--- config.mk ---
export PLATFORM = asap7
export DESIGN_NAME = mcycle_flag_unit
export DESIGN_NICKNAME = d
export VERILOG_FILES = /design/src/rtl/mcycle_pkg.sv /design/src/rtl/mcycle_sign_adj.sv /design/src/rtl/mcycle_flag_unit.sv
export SDC_FILE = /design/constraint.sdc
export NUM_CORES = 1
export LEC_CHECK = 0
export BUFFER_PORTS_ARGS = -buffer_cell BUFx2_ASAP7_75t_R
export CAP_MARGIN = 10
export CORE_ASPECT_RATIO = 1.1
export CORE_UTILIZATION = 50
export CORNER = WC
export CTS_CLUSTER_SIZE = 40
export DETAILED_ROUTE_END_ITERATION = 7
export PLACE_DENSITY = 0.79
export SETUP_SLACK_MARGIN = 5.0
export SLEW_MARGIN = 10
export SYNTH_ARGS = -nofsm -noshare
export SYNTH_HDL_FRONTEND = slang
export SYNTH_SLANG_ARGS = --single-unit
--- constraint.sdc ---
# times in ps, capacitances in fF
create_clock -name CLK -period 850 [get_ports CLK]
set_input_delay 170 -clock CLK [delete_from_list [all_inputs] [get_ports CLK]]
set_output_delay 170 -clock CLK [all_outputs]
set_load 3 [all_outputs]
--- src/rtl/mcycle_pkg.sv ---
// Shared types and bit indices for the multi-cycle multiply/divide unit.
package mcycle_pkg;

  typedef enum logic [1:0] {IDLE, COMPUTE, DONE} state_e;

  localparam int OP_DIV    = 0;
  localparam int OP_SIGNED = 1;

  localparam int FLG_N = 3;
  localparam int FLG_Z = 2;
  localparam int FLG_C = 1;
  localparam int FLG_V = 0;

endpackage

--- src/rtl/mcycle_sign_adj.sv ---
// Conditional two's-complement negate; used for operand magnitudes and result sign fix-up.
module mcycle_sign_adj #(
  parameter int W = 32
) (
  input  logic [W-1:0] i_val,
  input  logic         i_neg,
  output logic [W-1:0] o_val
);

  assign o_val = i_neg ? (~i_val + W'(1)) : i_val;

endmodule

--- src/rtl/mcycle_flag_unit.sv ---
// Iterative shift-add multiplier / restoring divider with NZCV flags and Start/Busy/Done handshake.
// Signed operation is built only when MCYCLE_SIGNED_EN is defined.
module mcycle_flag_unit
  import mcycle_pkg::*;
#(
  parameter int WIDTH = 32
) (
  input  logic             CLK,
  input  logic             RESETn,
  input  logic             Start,
  input  logic [1:0]       MCOp,
  input  logic [WIDTH-1:0] Operand1,
  input  logic [WIDTH-1:0] Operand2,
  output logic [WIDTH-1:0] Result1,
  output logic [WIDTH-1:0] Result2,
  output logic [3:0]       MCFlags,
  output logic             Busy,
  output logic             Done
);

  localparam int CW = $clog2(WIDTH) + 1;
  localparam logic [CW-1:0]    LAST = CW'(WIDTH - 1);
  localparam logic [WIDTH-1:0] MIN  = {1'b1, {(WIDTH-1){1'b0}}};

  state_e               r_state, w_state_nxt;
  logic [CW-1:0]        r_cnt;
  logic                 r_div, r_sgn, r_neg_q, r_neg_r, r_dvz, r_ovf;
  logic [WIDTH-1:0]     r_mcand;
  logic [2*WIDTH-1:0]   r_acc;
  logic [WIDTH-1:0]     r_rem;
  logic [WIDTH-1:0]     r_res1, r_res2;
  logic [3:0]           r_flags;

  logic                 w_start, w_last, w_sgn, w_neg1, w_neg2;
  logic [WIDTH-1:0]     w_mag1, w_mag2;
  logic [WIDTH:0]       w_msum, w_shift, w_trial;
  logic                 w_ge;
  logic [2*WIDTH-1:0]   w_mul_nxt, w_acc_nxt, w_prod;
  logic [WIDTH-1:0]     w_q_nxt, w_rem_nxt, w_quo, w_rmd;
  logic [WIDTH-1:0]     w_r1, w_r2;
  logic                 w_v;
  logic [3:0]           w_flags;

  assign w_start = (r_state == IDLE) & Start;
  assign w_last  = (r_state == COMPUTE) & (r_cnt == LAST);
  assign Busy    = w_start | (r_state == COMPUTE);
  assign Done    = (r_state == DONE);
  assign Result1 = r_res1;
  assign Result2 = r_res2;
  assign MCFlags = r_flags;

`ifdef MCYCLE_SIGNED_EN
  assign w_sgn  = MCOp[OP_SIGNED];
  assign w_neg1 = w_sgn & Operand1[WIDTH-1];
  assign w_neg2 = w_sgn & Operand2[WIDTH-1];

  mcycle_sign_adj #(.W(WIDTH))   u_adj_a (.i_val(Operand1),  .i_neg(w_neg1),  .o_val(w_mag1));
  mcycle_sign_adj #(.W(WIDTH))   u_adj_b (.i_val(Operand2),  .i_neg(w_neg2),  .o_val(w_mag2));
  mcycle_sign_adj #(.W(2*WIDTH)) u_adj_p (.i_val(w_mul_nxt), .i_neg(r_neg_q), .o_val(w_prod));
  mcycle_sign_adj #(.W(WIDTH))   u_adj_q (.i_val(w_q_nxt),   .i_neg(r_neg_q), .o_val(w_quo));
  mcycle_sign_adj #(.W(WIDTH))   u_adj_r (.i_val(w_rem_nxt), .i_neg(r_neg_r), .o_val(w_rmd));
`else
  logic w_unused_sgn;
  assign w_sgn        = 1'b0;
  assign w_neg1       = 1'b0;
  assign w_neg2       = 1'b0;
  assign w_mag1       = Operand1;
  assign w_mag2       = Operand2;
  assign w_prod       = w_mul_nxt;
  assign w_quo        = w_q_nxt;
  assign w_rmd        = w_rem_nxt;
  assign w_unused_sgn = ^{MCOp[OP_SIGNED], r_neg_q, r_neg_r};
`endif

  // Multiply: add multiplicand into the high half when the current multiplier bit is set, then shift right.
  assign w_msum    = {1'b0, r_acc[2*WIDTH-1:WIDTH]} + (r_acc[0] ? {1'b0, r_mcand} : '0);
  assign w_mul_nxt = {w_msum, r_acc[WIDTH-1:1]};

  // Divide: low half of r_acc shifts dividend bits out and quotient bits in.
  assign w_shift   = {r_rem, r_acc[WIDTH-1]};
  assign w_trial   = w_shift - {1'b0, r_mcand};
  assign w_ge      = ~w_trial[WIDTH];
  assign w_rem_nxt = w_ge ? w_trial[WIDTH-1:0] : w_shift[WIDTH-1:0];
  assign w_q_nxt   = {r_acc[WIDTH-2:0], w_ge};

  assign w_acc_nxt = r_div ? {r_acc[2*WIDTH-1:WIDTH], w_q_nxt} : w_mul_nxt;

  // Results come from the final iteration's next-state values so DONE needs no extra cycle.
  assign w_r1 = r_div ? (r_dvz ? '1 : w_quo) : w_prod[WIDTH-1:0];
  assign w_r2 = r_div ? w_rmd : w_prod[2*WIDTH-1:WIDTH];
  assign w_v  = r_div ? (r_dvz | r_ovf)
                      : (w_prod[2*WIDTH-1:WIDTH] != {WIDTH{r_sgn & w_prod[WIDTH-1]}});

  always_comb begin
    w_flags        = '0;
    w_flags[FLG_N] = w_r1[WIDTH-1];
    w_flags[FLG_Z] = (w_r1 == '0);
    w_flags[FLG_C] = 1'b0;
    w_flags[FLG_V] = w_v;
  end

  always_comb begin
    w_state_nxt = r_state;
    case (r_state)
      IDLE:    if (Start) w_state_nxt = COMPUTE;
      COMPUTE: if (r_cnt == LAST) w_state_nxt = DONE;
      DONE:    w_state_nxt = IDLE;
      default: w_state_nxt = IDLE;
    endcase
  end

  always_ff @(posedge CLK or negedge RESETn) begin
    if (!RESETn) r_state <= IDLE;
    else         r_state <= w_state_nxt;
  end

  always_ff @(posedge CLK or negedge RESETn) begin
    if (!RESETn) begin
      r_cnt   <= '0;
      r_div   <= 1'b0;
      r_sgn   <= 1'b0;
      r_neg_q <= 1'b0;
      r_neg_r <= 1'b0;
      r_dvz   <= 1'b0;
      r_ovf   <= 1'b0;
      r_mcand <= '0;
      r_acc   <= '0;
      r_rem   <= '0;
    end else if (w_start) begin
      r_cnt   <= '0;
      r_div   <= MCOp[OP_DIV];
      r_sgn   <= w_sgn;
      r_neg_q <= w_neg1 ^ w_neg2;
      r_neg_r <= w_neg1;
      r_dvz   <= (Operand2 == '0);
      r_ovf   <= w_sgn & MCOp[OP_DIV] & (Operand1 == MIN) & (Operand2 == '1);
      r_mcand <= w_mag2;
      r_acc   <= {{WIDTH{1'b0}}, w_mag1};
      r_rem   <= '0;
    end else if (r_state == COMPUTE) begin
      r_cnt <= r_cnt + CW'(1);
      r_acc <= w_acc_nxt;
      if (r_div) r_rem <= w_rem_nxt;
    end
  end

  always_ff @(posedge CLK or negedge RESETn) begin
    if (!RESETn) begin
      r_res1  <= '0;
      r_res2  <= '0;
      r_flags <= '0;
    end else if (w_last) begin
      r_res1  <= w_r1;
      r_res2  <= w_r2;
      r_flags <= w_flags;
    end
  end

endmodule
; ---- Word level (Yosys, flattened, before mapping)
; Cells that the tools add are included.
[word_totals]
regBits = 205
output_inout_bits = 70
word_cells = 50
[op_classes]
add_sub_neg = 3
eq_ne = 6
n_mux = 17
n_bitwise = 4
reduce_logical = 9
[op_table]
columns = operator, count
row1 = 32-bit two-way mux, 8
row2 = 64-bit two-way mux, 3
row3 = 32-bit logical NOT, 2
row4 = 32-bit by 32-bit adder with 33-bit output, 1
row5 = 33-bit by 32-bit subtractor with 33-bit output, 1
row6 = 32-bit nonzero test, 1
row7 = 6-bit two-way mux, 2
row8 = 6-bit by 1-bit adder with 6-bit output (second input constant), 1
row9 = 6-bit by 5-bit equality test with 1-bit output (second input constant), 1
row10 = 2-bit AND reduction, 3
row11 = 2-bit two-way mux, 2
row12 = 2-bit by 1-bit inequality test with 1-bit output (second input constant), 2
row13 = 2-bit one-hot mux with 2 select lines, 1
row14 = 2-bit nonzero test, 2
row15 = 1-bit AND, 2
row16 = 2-bit by 1-bit equality test with 1-bit output (second input constant), 1
row17 = 2-bit equality test (second input constant), 1
row18 = 2-bit logical NOT, 1
row19 = 2-bit inequality test (second input constant), 1
row20 = 1-bit two-way mux, 1
row21 = 1-bit NOT, 1
row22 = 1-bit bitwise OR, 1

; ---- Longest topological paths before layout
; Gate-level depths: netlist of the first run.
[depth]
depth_word = 5
ltp_mapped = 15
ltp_nobuf = 14

; ---- Least setup slack after synthesis of the first run
; Ideal clock, no wire load.
[synth_timing]
path_kind = flip-flop to flip-flop
start = register r_acc[0]
end = register r_flags[0] (netlist: MCFlags[0])
setup_ps = 14.4
t_arrival_ps = 743.1
required_ps = 835.6
path_slack_ps = 92.5
stages_incl_launch_ff = 14
cell_sequence = DFFASRHQNx1 -> BUFx6f -> BUFx3 -> OR5x1 -> AO33x2 -> OR3x1 -> OA211x2 -> XNOR2x2 -> AND4x1 -> AND5x1 -> AND5x1 -> AND5x1 -> AND4x1 -> OAI22x1
[synth_between]
elab_chain_len = 4
[synth_lines]
columns = element, line_no
row1 = start: declaration, mcycle_flag_unit.sv:29  ; logic [2*WIDTH-1:0] r_acc;
row2 = start signal: assignment, mcycle_flag_unit.sv:138  ; r_acc <= {{WIDTH{1'b0}}, w_mag1};
row3 = start signal: assignment, mcycle_flag_unit.sv:142  ; r_acc <= w_acc_nxt;
row4 = 32-bit two-way mux, mcycle_flag_unit.sv:76  ; assign w_msum = {1'b0, r_acc[2*WIDTH-1:WIDTH]} + (r_acc[0] ? {1'b0, r_mcand} : '0);
row5 = 32-bit by 32-bit adder with 33-bit output, mcycle_flag_unit.sv:76
row6 = 32-bit nonzero test, mcycle_flag_unit.sv:92  ; : (w_prod[2*WIDTH-1:WIDTH] != {WIDTH{r_sgn & w_prod[WIDTH-1]}});
row7 = 1-bit two-way mux, mcycle_flag_unit.sv:91  ; assign w_v = r_div ? (r_dvz | r_ovf)
row8 = end signal: assignment, mcycle_flag_unit.sv:155  ; r_flags <= w_flags;
row9 = end: declaration, mcycle_flag_unit.sv:32  ; logic [3:0] r_flags;
; Every way passes these cells.
; A chain may end at the register's enable or synchronous reset.

; ---- Worst setup path after layout of the first run
; Same ends and word-level chain as after synthesis.

==> metrics.md, run 1 <==
| Metric | Value |
|---|---|
| Status | finished clean |
| Fmax achieved | 1.20 GHz |
| Gr usage total | approximately an eighth |
| Most frequent cells in the layout | 245 x INVx1, 204 x DFFASRHQNx1, 204 x TIEHIx1 |
| Root Driver | BUFx8 |
| Placed Area | 257 um2 |
| Most Frequent Cell on Critical Path | AND5x1 |
| Class of the worst hold path | in -> async |
| Final setup viols | 0 |
| Least-Margin Pin Slew | roughly 270 ps |
| Cell variety after synth | 45 |
| RSZ-0062 raised after global routing | no |
| Crit path largest cell delay | 104 ps |
| H-tree levels | 1 |
| Leak | 2760 nW |
| Crit-path cells | BUFx6f, BUFx6f, OR5x1, AO33x2, OR3x1, AO21x1, OA211x2, XNOR2x2, AND5x1, AND5x1, AND5x1, AND4x1, OAI22x1 |
| DR vias/cell | just over 8 |
| Insertion delay to the later sink of the worst-skew pair | around 120 ps |
| Setup TNS | 0 ps |
| Syn_area_per_cell | 0.132 um2 |
| Period Utilization, post-route | 98.0% |
| Top_reg_cell synth | DFFASRHQNx1 |
| First-pass GRT wire length | 8730 um |
| Post-synthesis cell area | 238 um2 |
| Routed len/inst | about 2.5 um |
| DRC Markers | 0 |
| Initial Util | 50.6% |
| Cell taking the most area after synthesis | DFFASRHQNx1 |
| Max-capacitance violation count | 0 |
| Most common cell after layout, fill and taps aside | INVx1 |
| Slew margin rel. | 16.2% |
| Area grow syn2layout | 10.6% |
| TritonCTS clock tree | built |
| Minimum clock period after layout | 833 ps |
| Global route total overflow | 0 |
| Post-CTS Hold Buffers | 0 |
| Die Span Y | 24.9 um |
| FFs w/ async S/R, synth | 100% |
| Detailed Place HPWL | 4240 um |
| Violation count after the first detailed-route iteration | 523 |
| Largest net degree at the start of global routing | 86 |
| Final Cell Area | 263 um2 |
| CP Max Fanout | 17 |
| Pins Over Slew Limit | 0 |
| Worst path slowest cell | DFFASRHQNx1 |
| Fin. Hold Viols | 0 |
| Maximum vdd ir drop | 0.00291 V |
| TritonRoute pass-1 iters | 5 |
| Vias | roughly 18k |
| Site row count | 84 |
| CORE AREA | around 470 um2 |
| Vias in the first global route | 16.5k |
| CP startpoint kind | flop |
| Die area | 567 um2 |
| Number of port buffers | 136 |
| Final #Nets | 2155 |
| Skew final | 12.0 ps |
| ANT cells | 0 |
| Placed cells | 2237 |
| Critical path class | reg -> reg |
| Syn. warnings | 1 |
| Sequential fraction of the synthesis area | 32.5% |
| Gp weighted congestion | 0.627 |
| Synth area leaders | DFFASRHQNx1 33%, XNOR2x2 11%, AO21x1 5.4% |
| Mapped Cells | around 1.8k |
| CTS sink count | ~200 |
| Top cell type's share of synthesized area | between 30 and 40% |
| Synth Register Bits | around 200 |
| Antenna-violating nets left | 0 |
| Die extent in x | 22.8 um |
| Clock slew at reported path FFs | 25 ps |
| CP Data Arrival Time | roughly 940 ps |
| Final design utilization | 55.9% |
| CP required | 953 ps |
| Pwr dens | approximately 9000 nW/um2 |
| Post-Layout Cell Count | 2261 |
| Tot Pwr | 0.00232 W |
| Num CTS Buffers | 14 |
| Share of layout cells above drive strength 1 | 37.7% |
| Clock Path Buffers | 3 |
| Top Ports | between 100 and 150 |
| Worst setup EP type | flop |
| Routed wire length | 5730 um |
cells by family after synthesis:
kind of cell             count (synthesis)  synth area share (%)
AO/OA/AOI/OAI                          522                  26.4
XOR/XNOR                               168                  11.4
adder cells (fa/ha/maj)                 45                  2.51
buffers and inverters                  393                  9.12
flip-flops                             204                  32.5
other                                    2                0.0368
AND/OR/NAND/NOR                        466                  18.1
metal layers:
metal	share of wire, %	track usage (%)	wire (um)
M7	0	0	0
M6	0	0	0
M2	34	27.7	1930
M4	13	2.53	729
M5	2.4	2.02	139
M3	51	25.4	2930
registers in the layout (all words and copies together), names as in the netlist:
| name | count |
|---|---|
| r_mcand | 32 |
| Result1 | 32 |
| r_div | 1 |
| MCFlags | 2 |
| r_dvz | 1 |
| r_rem | 32 |
| r_state | 2 |
| r_cnt | 6 |
| Result2 | 32 |
| r_acc | 64 |
report_power, final:
part,internal [W],switching (W),total [W]
combinational,0.000840,0.000812,0.00165
sequential,0.000362,0.000123,0.000485
clock,0.0000969,0.0000874,0.000184
synthesized netlist by cell type (7+ instances only):
master and instances:
AO22x1 14, AND2x2 131, INVx1 247, DFFASRHQNx1 204, AO221x1 9, OA22x2 7
AO222x2 31, AOI22x1 32, AND3x1 46, BUFx3 10, AOI21x1 36, MAJx2 44
AO32x1 18, AND5x1 8, AO33x2 10, AO211x2 7, OR4x1 36, XNOR2x2 158
OR2x2 40, NOR2x1 51, NAND2x1 57, OA211x2 28, AO21x1 148, OR5x1 23
BUFx2 133, AND4x1 18, OA21x2 81, OR3x1 49, OAI21x1 30, OAI22x1 58
layout make-up:
| class | count | area [um2] |
|---|---|---|
| clock buffers | 17 | 4.78 |
| multi-input cells | 1201 | 139 |
| well taps | 168 | 4.90 |
| tie cells | 205 | 8.97 |
| inverters | 248 | 10.9 |
| fillers | 2314 | 207 |
| clock inverters | 7 | 1.15 |
| flip-flops and latches | 204 | 77.3 |
| repair buffers | 211 | 16.3 |
worst max-delay path: cells and delay by family (launching register included):
kind	cells	cell delay, ps
AOI/OAI and AO/OA	4	182
xor gates and xnor gates	1	52
buffers and inverters	2	95
DFF	1	104
and+or+nand+nor	6	377
what timing repair did:
| item | in CTS | in global routing |
|---|---|---|
| gates resized for setup | 0 | 1 |
| setup endpoints to repair | 0 | 1 |
| setup buffers | 0 | 0 |
path summary, 6_finish.rpt:
kind,start,to,slack (ps),cells past startpoint
max,r_acc[0],MCFlags[0],17,13
min,RESETn,Result2[4],73,1
max reg2reg,r_acc[0],MCFlags[0],17,13
min reg2reg,Result2[1],Result2[1],84,1
max in group asynchronous,RESETn,r_mcand[25],561,2
min in group CLK,Result2[1],Result2[1],84,1
stage by stage:
step | setup slack, ps | hold WS [ps]
detailed placement | 33.6 | 83.7
CTS | 26.0 | 79.1
finish | 17.0 | 72.5
global route | 5.29 | 76.0
global placement | 37.8 | 82.8
floorplan | 92.5 | 79.0
No activity file was read; power rests on OpenSTA's default activity.
==> run 2, diff against run 1 <==
--- a/config.mk
+++ b/config.mk
@@ -5,14 +5,16 @@
 export SDC_FILE = /design/constraint.sdc
 export NUM_CORES = 1
 export LEC_CHECK = 0
-export BUFFER_PORTS_ARGS = -buffer_cell BUFx2_ASAP7_75t_R
 export CAP_MARGIN = 10
 export CORE_ASPECT_RATIO = 1.1
 export CORE_UTILIZATION = 50
 export CORNER = WC
 export CTS_CLUSTER_SIZE = 40
 export DETAILED_ROUTE_END_ITERATION = 7
-export PLACE_DENSITY = 0.79
+export DONT_BUFFER_PORTS = 1
+export GPL_TIMING_DRIVEN = 0
+export PLACE_DENSITY = 0.77
+export REMOVE_ABC_BUFFERS = 1
 export SETUP_SLACK_MARGIN = 5.0
 export SLEW_MARGIN = 10
 export SYNTH_ARGS = -nofsm -noshare
==> metrics.md, run 2 (same netlist as run 1, synthesis figures left out) <==
| Metric | Value |
|---|---|
| Net switching power | 0.00101 W (-0.90%) |
| Seq pwr share | 22.6% (+1.7 points) |
| Failing checks | setup timing |
| ANT cells | 0 (unchanged) |
| Slew margin rel. | 19.1% (+2.9 points) |
| Worst setup EP type | flop |
| Pre-CTS setup slack | -175 ps (-209 ps) |
| Root Driver | BUFx8 |
| Vias | 18.0k (-2.1%) |
| Top Ports | 139 (unchanged) |
| CP startpoint kind | flop |
| Post-Layout Cell Count | 2163 (-4.3%) |
| Gr usage total | 11.8% (-0.061 points) |
| Leak | 2810 nW (+1.6%) |
| R2r endpoint | MCFlags[0] |
| Placed cells | 2102 (-6.0%) |
| Max FFs per register | 64 (unchanged) |
| Number of port buffers | 0 (-100%) |
| CP required | 961 ps (+7 ps) |
| Max-capacitance violation count | 0 (unchanged) |
| Setup TNS | -41.1 ps (-41.1 ps) |
| Final #Nets | 2057 (-4.5%) |
| Sw frac | 43.1% (-0.86 points) |
| Most common cell after layout, fill and taps aside | INVx1 |
| Pwr dens | 9000 nW/um2 (+1.9%) |
| CTS sink count | 204 (unchanged) |
| Die extent in x | 22.8 um (unchanged) |
| Worst path slowest cell | DFFASRHQNx1 |
| Class of the worst hold path | in -> async |
| Share of total power in combinational logic | 69.7% (-1.5 points) |
| Area grow syn2layout | 9.78% |
| Most frequent cells in the layout | 243 x INVx1, 204 x DFFASRHQNx1, 204 x TIEHIx1 |
| Vias in the first global route | 16.0k (-2.8%) |
| Routed wire length | 5690 um (-0.72%) |
| Crit path largest cell delay | 102 ps (-2 ps) |
| Clock slew at reported path FFs | 22 ps (-3 ps) |
| Minimum clock period after layout | 891 ps (+58.1 ps) |
| Site row count | 84 (unchanged) |
| CP Data Arrival Time | 1002 ps (+66 ps) |
| Status | finished, violations left |
| Most flops, register | r_acc |
| Gp weighted congestion | 0.577 (-7.9%) |
| Largest net degree at the start of global routing | 205 (+140%) |
| Filler cell count | 2333 (+0.82%) |
| Clock Path Buffers | 3 (unchanged) |
| Routed len/inst | 2.63 um (+3.8%) |
| Antenna-violating nets left | 0 (unchanged) |
| DR vias/cell | 8.33 (+2.3%) |
| Period Utilization, post-route | 105% (+6.8 points) |
| Initial Util | 50.6% (unchanged) |
| Least-Margin Pin Slew | 259 ps (-9.42 ps) |
| Reg2Reg Setup Slack | -41 ps (-58 ps) |
| CORE AREA | 470 um2 (unchanged) |
| H-tree levels | 1 (unchanged) |
| First-pass GRT wire length | 8630 um (-1.2%) |
| RSZ-0062 raised after global routing | yes |
| Fin. Hold Viols | 0 (unchanged) |
| Final WS setup | -41.1 ps (-58.1 ps) |
| Clock power frac | 7.7% (-0.2 points) |
| Detailed Place HPWL | 4320 um (+2.0%) |
| Most Frequent Cell on Critical Path | BUFx12f |
| RR Startpoint | r_acc[0] |
| Post-CTS Hold Buffers | 0 (unchanged) |
| Sequential cell area | 77.3 um2 (unchanged) |
| Insertion delay to the later sink of the worst-skew pair | 119 ps (-2 ps) |
| Worst Reg-to-Reg Cells | 17 (+4) |
| TritonCTS clock tree | built |
| Design internal power | 0.00133 W (+2.6%) |
| Final setup viols | 1 (+1) |
| CP Max Fanout | 6 (-11) |
| Critical path class | reg -> reg |
| Global route total overflow | 0 (unchanged) |
| Share of layout cells above drive strength 1 | 34.8% (-2.9 points) |
| DRC Markers | 0 (unchanged) |
| Die Span Y | 24.9 um (unchanged) |
| Pins Over Slew Limit | 0 (unchanged) |
| Maximum vdd ir drop | 0.00284 V (-2.3%) |
| Violation count after the first detailed-route iteration | 403 (-23%) |
| Skew final | 11.1 ps (-0.842 ps) |
| Die area | 567 um2 (unchanged) |
| TritonRoute pass-1 iters | 5 (unchanged) |
| Multi-input gate area | 139 um2 (+0.13%) |
| Crit-path cells | BUFx6f, BUFx12f, BUFx12f, BUFx12f, BUFx12f, BUFx12f, OR5x1, AO33x2, OR3x1, OA211x2, XNOR2x2, AND4x1, AND5x1, AND5x1, AND5x1, AND4x1, OAI22x1 |
| Fmax achieved | 1.12 GHz (-6.5%) |
| Num CTS Buffers | 14 (unchanged) |
run 2: cell count changes in the layout (fill, tap and decap cells not counted), moves of 2 or more:
cell          change
INVx1             -2
CKINVDCx6p67      -2
BUFx6f           +30
BUFx12            +3
BUFx5             -5
BUFx12f           +8
BUFx4f           +23
BUFx2           -155
run 2: worst max path at each step:
stage,slack (ps),start,endpoint,cells after the start
4_1_cts,-37,r_acc[0],MCFlags[0],17
5_1_grt,-48,r_acc[0],MCFlags[0],17
6_report,-41,r_acc[0],MCFlags[0],17
3_3_place_gp,-934,r_acc[0],MCFlags[0],12
3_5_place_dp,-175,r_acc[0],MCFlags[0],17
2_1_floorplan,-618,r_acc[0],MCFlags[0],12
run 2: cell type report:
type / count / area share (%)
clock inverter: 3 / 0.112
timing repair buffer: 112 / 5.57
tie: 205 / 3.43
clock buffer: 21 / 1.98
sequential: 204 / 29.6
tap: 168 / 1.88
inverter: 248 / 4.20
multi-input combinational: 1202 / 53.2
run 2: what timing repair did:
action	CTS	global route
hold endpoints to repair	0	0
resized for setup	18	5
pin swaps	22	16
setup buffers	16	20
cloned	1	0
endpoints found under the setup margin	54	3
run 2: stage by stage:
stage,area [um2],power [W],util [%],hold slack [ps]
global route,261,0.00243,55.5,15.9
CTS,259,0.00231,55.0,25.0
global placement,241,0.00206,51.2,82.1
detailed placement,251,0.00210,53.4,82.4
finish,261,0.00235,55.5,20.3
floorplan,236,0.00188,-,79.0
run 2: power groups by stage:
stage / logic, W / registers [W] / clock network [W]
floorplan: 0.00134 / 0.000534 / 0
global placement: 0.00149 / 0.000566 / 0
detailed placement: 0.00156 / 0.000534 / 0
CTS: 0.00160 / 0.000530 / 0.000183
global route: 0.00170 / 0.000539 / 0.000191
finish: 0.00164 / 0.000530 / 0.000182
run 2: per-layer routing:
layer / vias up / global-route usage [%] / wire [um]
M3: 1379 / 25.7 / 2950
M7: - / 0 / 0
M6: 0 / 0 / 0
M1: 6380 / - / -
M4: 148 / 3.34 / 717
M2: 10100 / 26.3 / 1880
M5: 0 / 1.91 / 139
run 2: worst max-delay path: cells and delay by family, from the launching register on:
kind	cells	cell delay (ps)
buffers and inverters	6	164
DFF	1	102
AOI/OAI and AO/OA	3	151
xor gates and xnor gates	1	49
and+or+nand+nor	7	411
==> run 3, diff against run 2 <==
--- a/config.mk
+++ b/config.mk
@@ -12,11 +12,10 @@
 export CTS_CLUSTER_SIZE = 40
 export DETAILED_ROUTE_END_ITERATION = 7
 export DONT_BUFFER_PORTS = 1
-export GPL_TIMING_DRIVEN = 0
 export PLACE_DENSITY = 0.77
 export REMOVE_ABC_BUFFERS = 1
 export SETUP_SLACK_MARGIN = 5.0
-export SLEW_MARGIN = 10
+export SLEW_MARGIN = 5
 export SYNTH_ARGS = -nofsm -noshare
 export SYNTH_HDL_FRONTEND = slang
 export SYNTH_SLANG_ARGS = --single-unit
==> metrics.md, run 3 (same netlist as run 1, synthesis figures left out) <==
| Metric | Value |
|---|---|
| Status | finished clean |
| Clock Path Buffers | 3 (unchanged) |
| TritonRoute pass-1 iters | 6 (+1) |
| Period Utilization, post-route | 97.1% (-7.7 points) |
| Routed len/inst | 2.62 um (-0.33%) |
| Initial Util | 50.6% (unchanged) |
| Setup bufs post-CTS | 0 (-16) |
| Least-Margin Pin Slew | 256 ps (-2.94 ps) |
| Share of layout cells above drive strength 1 | 33.7% (-1.1 points) |
| Slew margin rel. | 20.1% (+0.92 points) |
| Num CTS Buffers | 14 (unchanged) |
| Area grow syn2layout | 6.73% |
| Global route total overflow | 0 (unchanged) |
| Violation count after the first detailed-route iteration | 415 (+3.0%) |
| Crit path largest cell delay | 104 ps (+2 ps) |
| CP startpoint kind | flop |
| Max-capacitance violation count | 0 (unchanged) |
| Fin. Hold Viols | 0 (unchanged) |
| Fmax achieved | 1.21 GHz (+8.0%) |
| Final #Nets | 2028 (-1.4%) |
| Insertion delay to the later sink of the worst-skew pair | 120 ps (about the same) |
| DRC Markers | 0 (unchanged) |
| CORE AREA | 470 um2 (unchanged) |
| Setup TNS | 0 ps (+41.1 ps) |
| Critical path class | reg -> reg |
| Most common cell after layout, fill and taps aside | INVx1 |
| CP Data Arrival Time | 928 ps (-73 ps) |
| Die area | 567 um2 (unchanged) |
| Root Driver | BUFx8 |
| Most flops, register | r_acc |
| Routed wl M3 | 2800 um (-5.0%) |
| Clock slew at reported path FFs | 22 ps (about the same) |
| RSZ-0062 raised after global routing | no |
| Post-CTS resize count | 0 (-18) |
| H-tree levels | 1 (unchanged) |
| Die extent in x | 22.8 um (unchanged) |
| Detailed Place HPWL | 4120 um (-4.7%) |
| Minimum clock period after layout | 825 ps (-65.8 ps) |
| TritonCTS clock tree | built |
| Pins Over Slew Limit | 0 (unchanged) |
| Site row count | 84 (unchanged) |
| Crit-path cells | BUFx6f, BUFx6f, BUFx6f, OR5x1, AO33x2, AO21x1, OA22x2, XNOR2x2, AND4x1, AND5x1, AND5x1, AND5x1, AND4x1, OAI22x1 |
| Die Span Y | 24.9 um (unchanged) |
| M4 wire len | 753 um (+5.0%) |
| Most frequent cells in the layout | 245 x INVx1, 204 x DFFASRHQNx1, 204 x TIEHIx1 |
| Max FFs per register | 64 (unchanged) |
| Routed wire length | 5590 um (-1.7%) |
| CTS sink count | 204 (unchanged) |
| Skew final | 11.1 ps (+0.0134 ps) |
| Worst path slowest cell | DFFASRHQNx1 |
| Worst setup EP type | flop |
| Class of the worst hold path | in -> async |
| ANT cells | 0 (unchanged) |
| CP Max Fanout | 9 (+3) |
| First-pass GRT wire length | 8460 um (-1.9%) |
| Top Ports | 139 (unchanged) |
| Number of port buffers | 0 (unchanged) |
| Final setup viols | 0 (-1) |
| Vias | 17.6k (-2.1%) |
| Largest net degree at the start of global routing | 205 (unchanged) |
| Gr usage total | 11.6% (-0.25 points) |
| Post-CTS Hold Buffers | 0 (unchanged) |
| Antenna-violating nets left | 0 (unchanged) |
| DR vias/cell | 8.27 (-0.77%) |
| CP required | 953 ps (-8 ps) |
| Vias in the first global route | 15.7k (-2.0%) |
| Gp weighted congestion | 0.596 (+3.3%) |
| WL M2 | 1870 um (-0.48%) |
## run 3: worst max-delay path: cells and delay by family, from the launching register on
kind | cells | cell delay [ps]
buffers and inverters | 3 | 108
xor gates and xnor gates | 1 | 49
AOI/OAI and AO/OA | 4 | 172
and+or+nand+nor | 6 | 371
DFF | 1 | 104
## run 3: final timing paths
| path | from | end | slack, ps | cells past startpoint |
|---|---|---|---|---|
| max | r_acc[0] | MCFlags[0] | 25 | 14 |
| min | RESETn | r_mcand[4] | 25 | 0 |
| max reg2reg | r_acc[0] | MCFlags[0] | 25 | 14 |
| min reg2reg | Result2[1] | Result2[1] | 82 | 1 |
| max in group asynchronous | RESETn | Result1[16] | 741 | 0 |
| min in group CLK | MCOp[0] | r_div | 56 | 1 |
## run 3: area by class of cell
cell class | instances | area, um2
tap | 168 | 4.90
multi-input combinational | 1201 | 139
fill | 2370 | 216
clock buffer | 22 | 5.45
clock inverter | 2 | 0.423
inverter | 248 | 10.9
sequential | 204 | 77.3
timing repair buffer | 84 | 7.10
tie | 205 | 8.97
## run 3: per-layer routing
layer	GRT usage (%)	share of wire [%]	up-vias
M7	0	0	-
M3	24.3	50	1282
M6	0	0	0
M5	2.20	2.9	0
M4	3.14	13	142
M1	-	-	6322
M2	26.7	33	9892
## run 3: metrics by stage
step	cell area (um2)	util (%)	instances	setup WS [ps]	hold slack (ps)
after floorplan	236	-	1858	-618	79.0
after global placement	247	52.6	2104	23.3	82.2
after detailed placement	247	52.6	2104	18.1	82.8
after CTS	253	53.9	2128	10.2	24.1
after global routing	254	54.0	2134	5.74	20.4
final	254	54.0	2134	24.7	25.4
Power of run 3 is not shown: default switching activity piles up to over one toggle a cycle in this logic, so the estimate is an artifact.
